## src/rtl/fifo_rd_packer.sv

```systemverilog
// Read-side FIFO consumer: pops WIDTH-bit words, packs PACK of them into one
// wide beat and hands it downstream over valid/ready; flush emits a partial beat.
module fifo_rd_packer #(
  parameter int WIDTH = 8,
  parameter int PACK  = 4,
  parameter int CW    = $clog2(PACK + 1)
) (
  input  logic                    rd_clk,
  input  logic                    rst,
  input  logic                    fifo_empty,
  input  logic [WIDTH-1:0]        fifo_rdata,
  output logic                    fifo_rd_en,
  input  logic                    flush,
  output logic [WIDTH*PACK-1:0]   out_data,
  output logic [CW-1:0]           out_words,
  output logic                    out_valid,
  input  logic                    out_ready,
  output logic                    busy
);

  typedef enum logic [1:0] {S_FILL, S_FULL, S_DRAIN} state_e;
  typedef logic [PACK-1:0][WIDTH-1:0] pack_t;

  localparam logic [CW:0]   PACK_W = (CW + 1)'(PACK);
  localparam logic [CW-1:0] PACK_C = CW'(PACK);

  pack_t                 pack_q, pack_d;
  logic [CW-1:0]         lvl_q, lvl_d;
  logic                  pend_q, pend_d;
  logic                  flush_pend_q, flush_pend_d;
  logic [WIDTH*PACK-1:0] out_data_q, out_data_d;
  logic [CW-1:0]         out_words_q, out_words_d;
  logic                  out_valid_q, out_valid_d;

  state_e state;
  logic   fill_room;
  logic   slot_free;

  // Counting the in-flight word keeps the pack register from ever overflowing.
  assign fill_room  = ({1'b0, lvl_q} + {{CW{1'b0}}, pend_q}) < PACK_W;
  assign fifo_rd_en = !rst && !fifo_empty && !flush_pend_q && fill_room;
  assign slot_free  = !out_valid_q || out_ready;
  assign busy       = (lvl_q != '0) || pend_q || flush_pend_q || out_valid_q;

  assign out_data  = out_data_q;
  assign out_words = out_words_q;
  assign out_valid = out_valid_q;

  // A full pack register outranks a pending flush so the full beat goes first.
  always_comb begin
    state = S_FILL;
    if (lvl_q == PACK_C && !pend_q) begin
      state = S_FULL;
    end else if (flush_pend_q) begin
      state = S_DRAIN;
    end
  end

  always_comb begin
    // NOTE: every always_comb output gets a default first so no path infers a latch.
    pack_d       = pack_q;
    lvl_d        = lvl_q;
    pend_d       = fifo_rd_en;
    flush_pend_d = flush_pend_q;
    out_data_d   = out_data_q;
    out_words_d  = out_words_q;
    out_valid_d  = out_valid_q && !out_ready;

    // A flush with nothing captured or on its way is a no-op and is not latched.
    if (flush && (lvl_q != '0 || pend_q || fifo_rd_en)) begin
      flush_pend_d = 1'b1;
    end

    if (pend_q) begin
      for (int i = 0; i < PACK; i++) begin
        if (CW'(i) == lvl_q) pack_d[i] = fifo_rdata;
      end
      lvl_d = lvl_q + CW'(1);
    end

    case (state)
      S_FULL: begin
        if (slot_free) begin
          out_data_d  = pack_q;
          out_words_d = PACK_C;
          out_valid_d = 1'b1;
          lvl_d       = '0;
        end
      end
      S_DRAIN: begin
        if (!pend_q) begin
          if (lvl_q == '0) begin
            flush_pend_d = 1'b0;
          end else if (slot_free) begin
            for (int i = 0; i < PACK; i++) begin
              out_data_d[i*WIDTH +: WIDTH] = (CW'(i) < lvl_q) ? pack_q[i] : '0;
            end
            out_words_d  = lvl_q;
            out_valid_d  = 1'b1;
            lvl_d        = '0;
            flush_pend_d = 1'b0;
          end
        end
      end
      default: ;
    endcase
  end

  // NOTE: the pack register is reset along with the control state so stale words
  // can never leak into a beat after reset.
  always_ff @(posedge rd_clk or posedge rst) begin
    if (rst) begin
      pack_q       <= '0;
      lvl_q        <= '0;
      pend_q       <= 1'b0;
      flush_pend_q <= 1'b0;
      out_data_q   <= '0;
      out_words_q  <= '0;
      out_valid_q  <= 1'b0;
    end else begin
      // NOTE: sequential state uses non-blocking assignments only.
      pack_q       <= pack_d;
      lvl_q        <= lvl_d;
      pend_q       <= pend_d;
      flush_pend_q <= flush_pend_d;
      out_data_q   <= out_data_d;
      out_words_q  <= out_words_d;
      out_valid_q  <= out_valid_d;
    end
  end

endmodule

```

## config.mk

```make
export PLATFORM = ihp-sg13g2
export DESIGN_NAME = fifo_rd_packer
export DESIGN_NICKNAME = d
export VERILOG_FILES = /design/src/rtl/fifo_rd_packer.sv
export SDC_FILE = /design/constraint.sdc
export NUM_CORES = 1
export LEC_CHECK = 0
export ABC_AREA = 1
export BUFFER_PORTS_ARGS = -buffer_cell sg13g2_buf_1
export CAP_MARGIN = 10
export CORE_ASPECT_RATIO = 1.2
export CORE_MARGIN = 24
export CORE_UTILIZATION = 50
export DETAILED_ROUTE_END_ITERATION = 6
export PLACE_DENSITY_LB_ADDON = 0.12
export SETUP_SLACK_MARGIN = 0.4
export SYNTH_ARGS = -nofsm -noshare
export SYNTH_HDL_FRONTEND = slang
export SYNTH_SLANG_ARGS = --single-unit
```

## constraint.sdc

```tcl
create_clock -name rd_clk -period 3 [get_ports rd_clk]
set_input_delay 0.3 -clock rd_clk [delete_from_list [all_inputs] [get_ports rd_clk]]
set_output_delay 0.3 -clock rd_clk [all_outputs]
set_load 0.01 [all_outputs]
```

==> results.ini, run 1 <==
[yosys]
yosysTopAreaCellShare_pct=59.47
syn_area_um2=6013
ys_warn_count=1
synth_nets=387
synthTopCellsByArea=dfrbpq_1 (59%), nand2_1 (14%), nand3_1 (5.6%)
syn-instance-count=374
syn_avg_cell_area_um2=16.08
yosysSeqAreaShare_pct=59.47
yosysTopAreaCell=dfrbpq_1
netlist-cell-type-count=18
synth-seq-cells=73

[worst_setup_path]
path_max_fanout=8
worstSetupStartpoint=lvl_q[1]
worstReg2RegStart=lvl_q[1]
endpoint=out_data[19]
reg2reg_slack_ps=1420
cp-start-kind=register
worstPathRequired_ps=3220
r2r_cells=10
worstPathArrival_ps=1800
endpoint_kind=register
path_class=register to register
reg2reg_to=out_data[19]

[timing]
rsz0062_at_grt=no
fin_crit_sh_pct=52.73
fmax_mhz=632.2
fin_worst_hold_slack_ps=204.5
slew-limit-headroom_pct=87.06
fin_worst_skew_ps=3.784
fin_crit_ps=1582
tightest_slew_ps=324.5
drv_fanout=1
final_hold_viol_count=0
fin_setup_tns_ps=0
finalSetupViolations=0
maxSlewViolCount=0

[routing]
top_layer_used=Metal4
ant_nets=0
wl_metal3_um=4851
routed-via-count=2623
routed_via_density=5.653
routed_wl_um=10580
drt-initial-drc-count=131
wl_metal2_um=5587
drc=0
wl_metal4_um=142
firstDrtPassIters=4
routedWlPerCell_um=22.80

[global_routing]
overflow=0
antenna_found_initial=0
first_global_vias=2758
grt_pass1_wl_um=17440
grt_usage_pct=6.334
grt_max_degree=17

[status]
status=complete, but fails checks
violations=max-fanout violations

[power_and_ir_drop]
pwr-share-seq_pct=54.1
p_total_mw=3.738
clkPwrFrac_pct=17.8
swShare_pct=28.03
ir_drop_mv=5.926
p_switching_mw=1.048
p_leak_nw=332.4
power_density_nw_per_um2=544.6
p_comb_share_pct=28.0
p_int_mw=2.690

[worst_hold_path]
min_path_cells=4
holdCritPathClass=input port to register

[clocking]
numCtsBuffers=17
cts_setup_buffers=0
hold_buffers=0
clockRootBuffer=buf_4
cts_resized=0
cts_max_level=4
clock_latency_ps=330
cts_tree=done
clk_pin_slew_ps=30
clock-sinks=73
cts_buffer_depth=2

[place]
dp_hpwl_um=8187
portBuffers=50
numPlacedInstances=440
place.gp.congestion=0.4959

[floorplanning]
die_y_um=168.1
coreArea_um2=11700
pin_count=51
die_area_um2=24900
fp.dieW_um=148.1
initial_utilization_pct=51.40
rows=31
tapCellCount=0

[job]
cap_violations=0

[layout]
drive_gt1_share_pct=5.603
final_cell_mix=nand2_1 (114), buf_1 (84), dfrbpq_1 (73)
syn2layout_area_growth_pct=14.15
finalNonFillerCells=464
layout_commonest_cell=nand2_1
fin_util_pct=58.67
antenna_cells=0
nets=472
nFillCells=678

## per-layer routing
metal / vias up / track usage, %
Metal1: 1431 / -
Metal3: 27 / 10.18
Metal2: 1165 / 15.73
Metal4: 0 / 0
Metal5: - / 0
## how the worst min path moves through the flow
stage / startpoint / end
floorplan: pack_q[10] / pack_q[10]
global placement: out_data[4] / out_data[4]
detailed placement: out_data[2] / out_data[2]
CTS: flush / flush_pend_q
global route: flush / flush_pend_q
finish: flush / flush_pend_q
## layout make-up
type / count / area, µm² / share of cell area (%)
clock inverters: 7 / 38.10 / 0.5551
inverters: 36 / 196.0 / 2.855
flip-flops and latches: 73 / 3576 / 52.10
repair buffers: 84 / 609.6 / 8.882
clock buffers: 17 / 391.9 / 5.710
multi-input cells: 247 / 2052 / 29.90
## power by group through the flow
stage | Combinational (mW) | Sequential (mW) | Clock, mW
finish | 1.05 | 2.02 | 0.667
global route | 1.22 | 2.06 | 0.725
CTS | 1.07 | 2.03 | 0.682
detailed placement | 1.06 | 2.04 | 0
global placement | 1.05 | 2.04 | 0
floorplan | 0.737 | 2.06 | 0
## cells by family (layout without fill, tap and decap cells)
logic type                after synthesis  after routing  synth area share [%]
DFF                                    73             73                 59.47
AOI/OAI and AO/OA                      54             54                 8.147
buffers and inverters                  54            144                 6.397
and+or+nand+nor                       192            192                 25.74
xor gates and xnor gates                1              1                0.2414
## through the flow
| step | cell area (µm²) | setup WS, ps |
|---|---|---|
| finish | 6864 | 1418 |
| global placement | 6434 | 1451 |
| floorplan | 6013 | 1221 |
| global route | 6864 | 1221 |
| detailed placement | 6434 | 1401 |
| CTS | 6864 | 1417 |
## sequential cells by signal, summed over array words and instances (netlist names)
name	cells
out_words	3
out_valid	1
out_data	32
flush_pend_q	1
lvl_q	3
pend_q	1
pack_q	32
## synthesized netlist by cell type, drive strengths merged
master	n
and3	1
nand4	3
a21oi	21
nor2	11
buf	18
nand2	119
nand2b	4
o21ai	33
dfrbpq	73
nor2b	17
nand3	37
inv	36
xnor2	1
## worst max-delay path, stage by stage, from the launching register on
cell      delay [ps]
dfrbpq_1         260
nor2_2           160
nand2_2           80
nand2_1           50
nand2_2          120
nand2_2          120
buf_1            180
buf_1            190
buf_1            190
nand2_1           70
nand2_1           40
No activity file was read; power rests on OpenSTA's default activity.
==> inputs of run 2 (changes only) <==
Clock period 3 ns to 1.6 ns, I/O delays scaled along.
==> run 2 against run 1 <==
The run still ends with max-fanout violations unresolved. Setup slack worse by 1000 ps. Largest power group unchanged. Non-clock buffer count is 31 higher. Critical path depth shrank 5. Global-route usage about the same. Flip-flop and latch count unchanged. Die area did not move. Clock power up 87%. Total power rose by 94%. Worst hold slack lost 140 ps. Combinational power is 110% higher.
==> results.ini, run 2 (synthesis results as in run 1) <==
[worst_setup_path]
reg2reg_slack_ps=430  ; -990 ps
worstPathRequired_ps=1440  ; -1780 ps
cp-start-kind=register
cpPeakStageDelay_ps=210  ; -50 ps
critPathSlowestCell=dfrbpq_2
path_class=register to primary output
crit_path_cell_trace=buf_1, nor2_2, and3_1, nand2b_1, buf_2
path_max_fanout=6  ; -2
endpoint_kind=primary output
worstPathArrival_ps=1020  ; -780 ps

[global_routing]
grt_pass1_wl_um=17470  ; +0.17%
antenna_found_initial=0  ; unchanged
grt_max_degree=17  ; unchanged
grt_usage_pct=6.383  ; +0.048 points
overflow=0  ; unchanged
first_global_vias=2667  ; -3.3%

[routing]
routedWlPerCell_um=22.87  ; +0.31%
routed_wl_um=11320  ; +7.0%
routed-via-count=2756  ; +5.1%
ant_nets=0  ; unchanged
drc=0  ; unchanged
firstDrtPassIters=4  ; unchanged
drt-initial-drc-count=213  ; +63%
routed_via_density=5.568  ; -1.5%

[timing]
rsz0062_at_grt=yes
slew-limit-headroom_pct=86.76  ; -0.30 points
maxSlewViolCount=0  ; unchanged
final_hold_viol_count=0  ; unchanged
fmax_mhz=845.8
drv_fanout=1  ; unchanged
finalSetupViolations=0  ; unchanged
fin_crit_sh_pct=73.90
fin_setup_tns_ps=0  ; unchanged
fin_crit_ps=1182
tightest_slew_ps=332.0  ; +7.466 ps
fin_worst_skew_ps=4.570  ; +0.7862 ps

[floorplanning]
fp.dieW_um=148.1  ; unchanged
pin_count=51  ; unchanged
die_area_um2=24900  ; unchanged
initial_utilization_pct=51.40  ; unchanged
die_y_um=168.1  ; unchanged
rows=31  ; unchanged
coreArea_um2=11700  ; unchanged
tapCellCount=0  ; unchanged

[power_and_ir_drop]
p_leak_nw=323.7  ; -2.6%
power_density_nw_per_um2=1016  ; +87%
p_total_mw=7.269  ; +94%
ir_drop_mv=10.27  ; +73%

[place]
placed_area_um2=6481  ; +0.73%
place.gp.congestion=0.4868  ; -1.8%
dp_hpwl_um=8436  ; +3.0%
portBuffers=50  ; unchanged
numPlacedInstances=446  ; +1.4%

[clocking]
clk_pin_slew_ps=30  ; about the same
cts_buffer_depth=2  ; unchanged
clockRootBuffer=buf_4
clock-sinks=73  ; unchanged
clock_latency_ps=330  ; about the same
numCtsBuffers=17  ; unchanged
cts_max_level=4  ; unchanged
hold_buffers=0  ; unchanged
cts_tree=done

[layout]
nets=503  ; +6.6%
antenna_cells=0  ; unchanged
layout_commonest_cell=nand2_1
multi_input_area_um2=2063  ; +0.53%
nFillCells=641  ; -5.5%
regArea_um2=3585  ; +0.25%
drive_gt1_share_pct=10.71  ; +5.1 points
finalNonFillerCells=495  ; +6.7%
syn2layout_area_growth_pct=18.98
final_cell_mix=nand2_1 (113), buf_1 (101), dfrbpq_1 (68)
fin_area_um2=7154  ; +4.2%

[job]
cap_violations=0  ; unchanged

[worst_hold_path]
holdCritPathClass=input port to register

[status]
violations=max-fanout violations
status=complete, but fails checks

-- run 2: cell types whose count changed in the layout (fill, tap and decap cells not counted), moves of 2 or more --
cell,delta
buf_1,+17
buf_2,+12
dfrbpq_1,-5
dfrbpq_2,+5
inv_1,-5
inv_2,+5
buf_4,+2
nor2_1,-2
nor2_2,+2
-- run 2: layout make-up --
cell class	count	area share [%]
Sequential cell	73	50.11
Clock inverter	7	0.5326
Clock buffer	17	5.478
Inverter	36	2.866
Timing Repair Buffer	115	12.17
Multi-Input combinational cell	247	28.84
-- run 2: final timing paths --
check,from,endpoint,depth (start not counted)
max,pend_q,busy,5
min,flush,flush_pend_q,4
max reg2reg,pend_q,out_data[0],9
min reg2reg,out_words[2],out_words[2],2
max in group asynchronous,rst,out_data[26],4
min in group asynchronous,rst,lvl_q[2],2
-- run 2: worst max-delay path, delay by kind of cell, from the launching register on --
family,cells,cell delay (ps)
flip-flops,1,210
AND/OR/NAND/NOR,3,300
buffers and inverters,2,180
-- run 2: power by group --
part | switching, mW | internal [mW]
Sequential | 0.257 | 3.54
Combinational | 1.32 | 0.899
Clock | 0.480 | 0.766
Total | 2.06 | 5.21
-- run 2: layer usage --
| layer | track usage [%] | wire (µm) |
|---|---|---|
| Metal5 | 0 | 0 |
| Metal4 | 0 | 443 |
| Metal3 | 9.613 | 4782 |
| Metal2 | 16.68 | 6097 |
-- run 2: what timing repair did --
| action | CTS | global route |
|---|---|---|
| setup endpoints to repair | 21 | 41 |
| setup buffers | 4 | 21 |
| pin swaps | 2 | 7 |
| gates resized for setup | 9 | 17 |
-- run 2: metrics by stage --
step	utilization, %	setup slack [ps]	hold WS (ps)
2_1_floorplan	-	598.2	265.8
6_report	61.15	417.7	60.33
4_1_cts	59.49	368.2	45.51
5_1_grt	61.15	329.1	54.92
3_5_place_dp	55.40	278.3	276.6
3_3_place_gp	55.40	277.3	274.4
==> inputs of run 3 (changes only) <==
Clock period 1.6 ns to 1.16 ns, I/O delays scaled along.
==> run 3 against run 2 <==
The run ends with max-fanout violations, negative setup slack unresolved. Global-route usage is 1.1 points higher. Sequential power is 44% higher. Critical path depth is 8 higher. Routed wire length is 30% higher. Design area is 28% higher. Clock skew is 1.4 ps higher. Total power is 87% higher. Sequential share of layout area is 10 points lower. Flip-flop and latch count stayed put. Worst hold slack worse by 9.7 ps. Clock power is 48% higher. Die area stayed put. Critical path type is now register to register.
==> results.ini, run 3 (synthesis results as in run 1) <==
[clocking]
clock_latency_ps=330  ; about the same
numCtsBuffers=17  ; unchanged
cts_tree=done
cts_max_level=4  ; unchanged
cts_buffer_depth=2  ; unchanged
clock-sinks=73  ; unchanged
clk_pin_slew_ps=40  ; about the same
clockRootBuffer=buf_4

[timing]
drv_fanout=1  ; unchanged
finalSetupViolations=3  ; +3
maxSlewViolCount=0  ; unchanged
fmax_mhz=809.7
slew-limit-headroom_pct=90.68  ; +3.9 points
tightest_slew_ps=233.8  ; -98.23 ps
fin_crit_sh_pct=106.5
final_critical_path_setup_slack_ps=-75.05  ; -492.7 ps
fin_worst_hold_slack_ps=50.65  ; -9.682 ps
final_hold_viol_count=0  ; unchanged
fin_worst_skew_ps=5.973  ; +1.403 ps
fin_setup_tns_ps=-154.6  ; -154.6 ps
rsz0062_at_grt=yes
fin_crit_ps=1235

[worst_hold_path]
holdCritPathClass=input port to async pin

[place]
place.gp.congestion=0.5174  ; +6.3%
portBuffers=50  ; unchanged
placed_area_um2=6644  ; +2.5%
dp_hpwl_um=8652  ; +2.6%

[global_routing]
grt_usage_pct=7.440  ; +1.1 points
first_global_vias=3028  ; +14%
grt_max_degree=17  ; unchanged
gr-usage-metal3_pct=10.07  ; +0.46 points
antenna_found_initial=0  ; unchanged
overflow=0  ; unchanged
grtUsagemetal2_pct=20.27  ; +3.6 points
grt_pass1_wl_um=20480  ; +17%
gr-usage-metal4_pct=0.6403  ; +0.64 points
grt-busiest-layer=Metal2

[layout]
antenna_cells=0  ; unchanged
drive_gt1_share_pct=41.17  ; +30 points
nets=566  ; +13%
syn2layout_area_growth_pct=52.53
final_cell_mix=buf_1 (91), nand2_2 (67), buf_8 (61)
fin_util_pct=78.40  ; +17 points
layout_commonest_cell=buf_1
fin_area_um2=9172  ; +28%

[floorplanning]
coreArea_um2=11700  ; unchanged
die_area_um2=24900  ; unchanged
initial_utilization_pct=51.40  ; unchanged
rows=31  ; unchanged
pin_count=51  ; unchanged
die_y_um=168.1  ; unchanged
tapCellCount=0  ; unchanged
fp.dieW_um=148.1  ; unchanged

[status]
violations=max-fanout violations, negative setup slack
status=complete, but fails checks

[routing]
routed_wl_um=14690  ; +30%
firstDrtPassIters=4  ; unchanged
routed-via-count=3231  ; +17%
drc=0  ; unchanged
routed_via_density=5.708  ; +2.5%
routedWlPerCell_um=25.95  ; +13%
ant_nets=0  ; unchanged
drt-initial-drc-count=221  ; +3.8%

[power_and_ir_drop]
power_density_nw_per_um2=1483  ; +46%
ir_drop_mv=25.83  ; +150%
p_leak_nw=259.6  ; -20%

[job]
cap_violations=0  ; unchanged

[worst_setup_path]
worstPathArrival_ps=1440  ; +420 ps
endpoint_kind=register
path_class=register to register
path_max_fanout=4  ; -2
cp-start-kind=register
worstPathRequired_ps=1370  ; -70 ps

## run 3: final cells by class
class                   count  area, µm²
clock inverters             7      38.10
inverters                  36      228.6
flip-flops and latches     73       3642
repair buffers            178       2508
fillers                   465       2527
multi-input cells         247       2306
clock buffers              25      450.0
## run 3: what timing repair did
item / in CTS / in global routing
setup buffers: 55 / 25
hold buffers: 0 / 0
endpoints found under the setup margin: 74 / 111
resized for setup: 96 / 155
pin swaps: 17 / 12
## run 3: worst paths after layout
check	from	end	slack (ps)	cells after the start
max in group asynchronous	rst	pack_q[29]	710	4
min in group rd_clk	fifo_rdata[0]	pack_q[24]	50	3
hold / removal	rst	pack_q[22]	50	2
setup reg to reg	lvl_q[1]	lvl_q[2]	-80	13
setup / recovery	lvl_q[1]	lvl_q[2]	-80	13
hold reg to reg	out_data[14]	out_data[14]	280	2
## run 3: critical path: stages (launching register included)
cell and delay (ps):
dfrbpq_2 210, buf_2 90, nor2_2 60, nand3_1 100, buf_1 90, buf_2 80
buf_2 80, buf_1 60, buf_1 70, buf_1 70, buf_1 70, buf_2 70
inv_2 30, a21oi_2 30
## run 3: power breakdown
group          switching, mW  total (mW)  internal, mW
clock network          0.713        1.85          1.13
registers              0.490        5.47          4.98
logic                   2.65        6.28          3.63
total                   3.85        13.6          9.75
## run 3: metrics by stage
stage,power (mW),setup WS [ps],std cells
floorplan,7.239,226.3,374
global placement,8.226,25.20,452
finish,13.60,-75.05,566
CTS,11.84,39.97,541
detailed placement,8.333,-125.6,454
global route,14.33,-152.6,566
## run 3: layer usage
| layer | vias up | share of wire, % | wire length [µm] |
|---|---|---|---|
| Metal5 | - | 0 | 0 |
| Metal4 | 0 | 9.2 | 1347 |
| Metal3 | 166 | 36 | 5281 |
| Metal2 | 1442 | 55 | 8058 |
| Metal1 | 1623 | - | - |
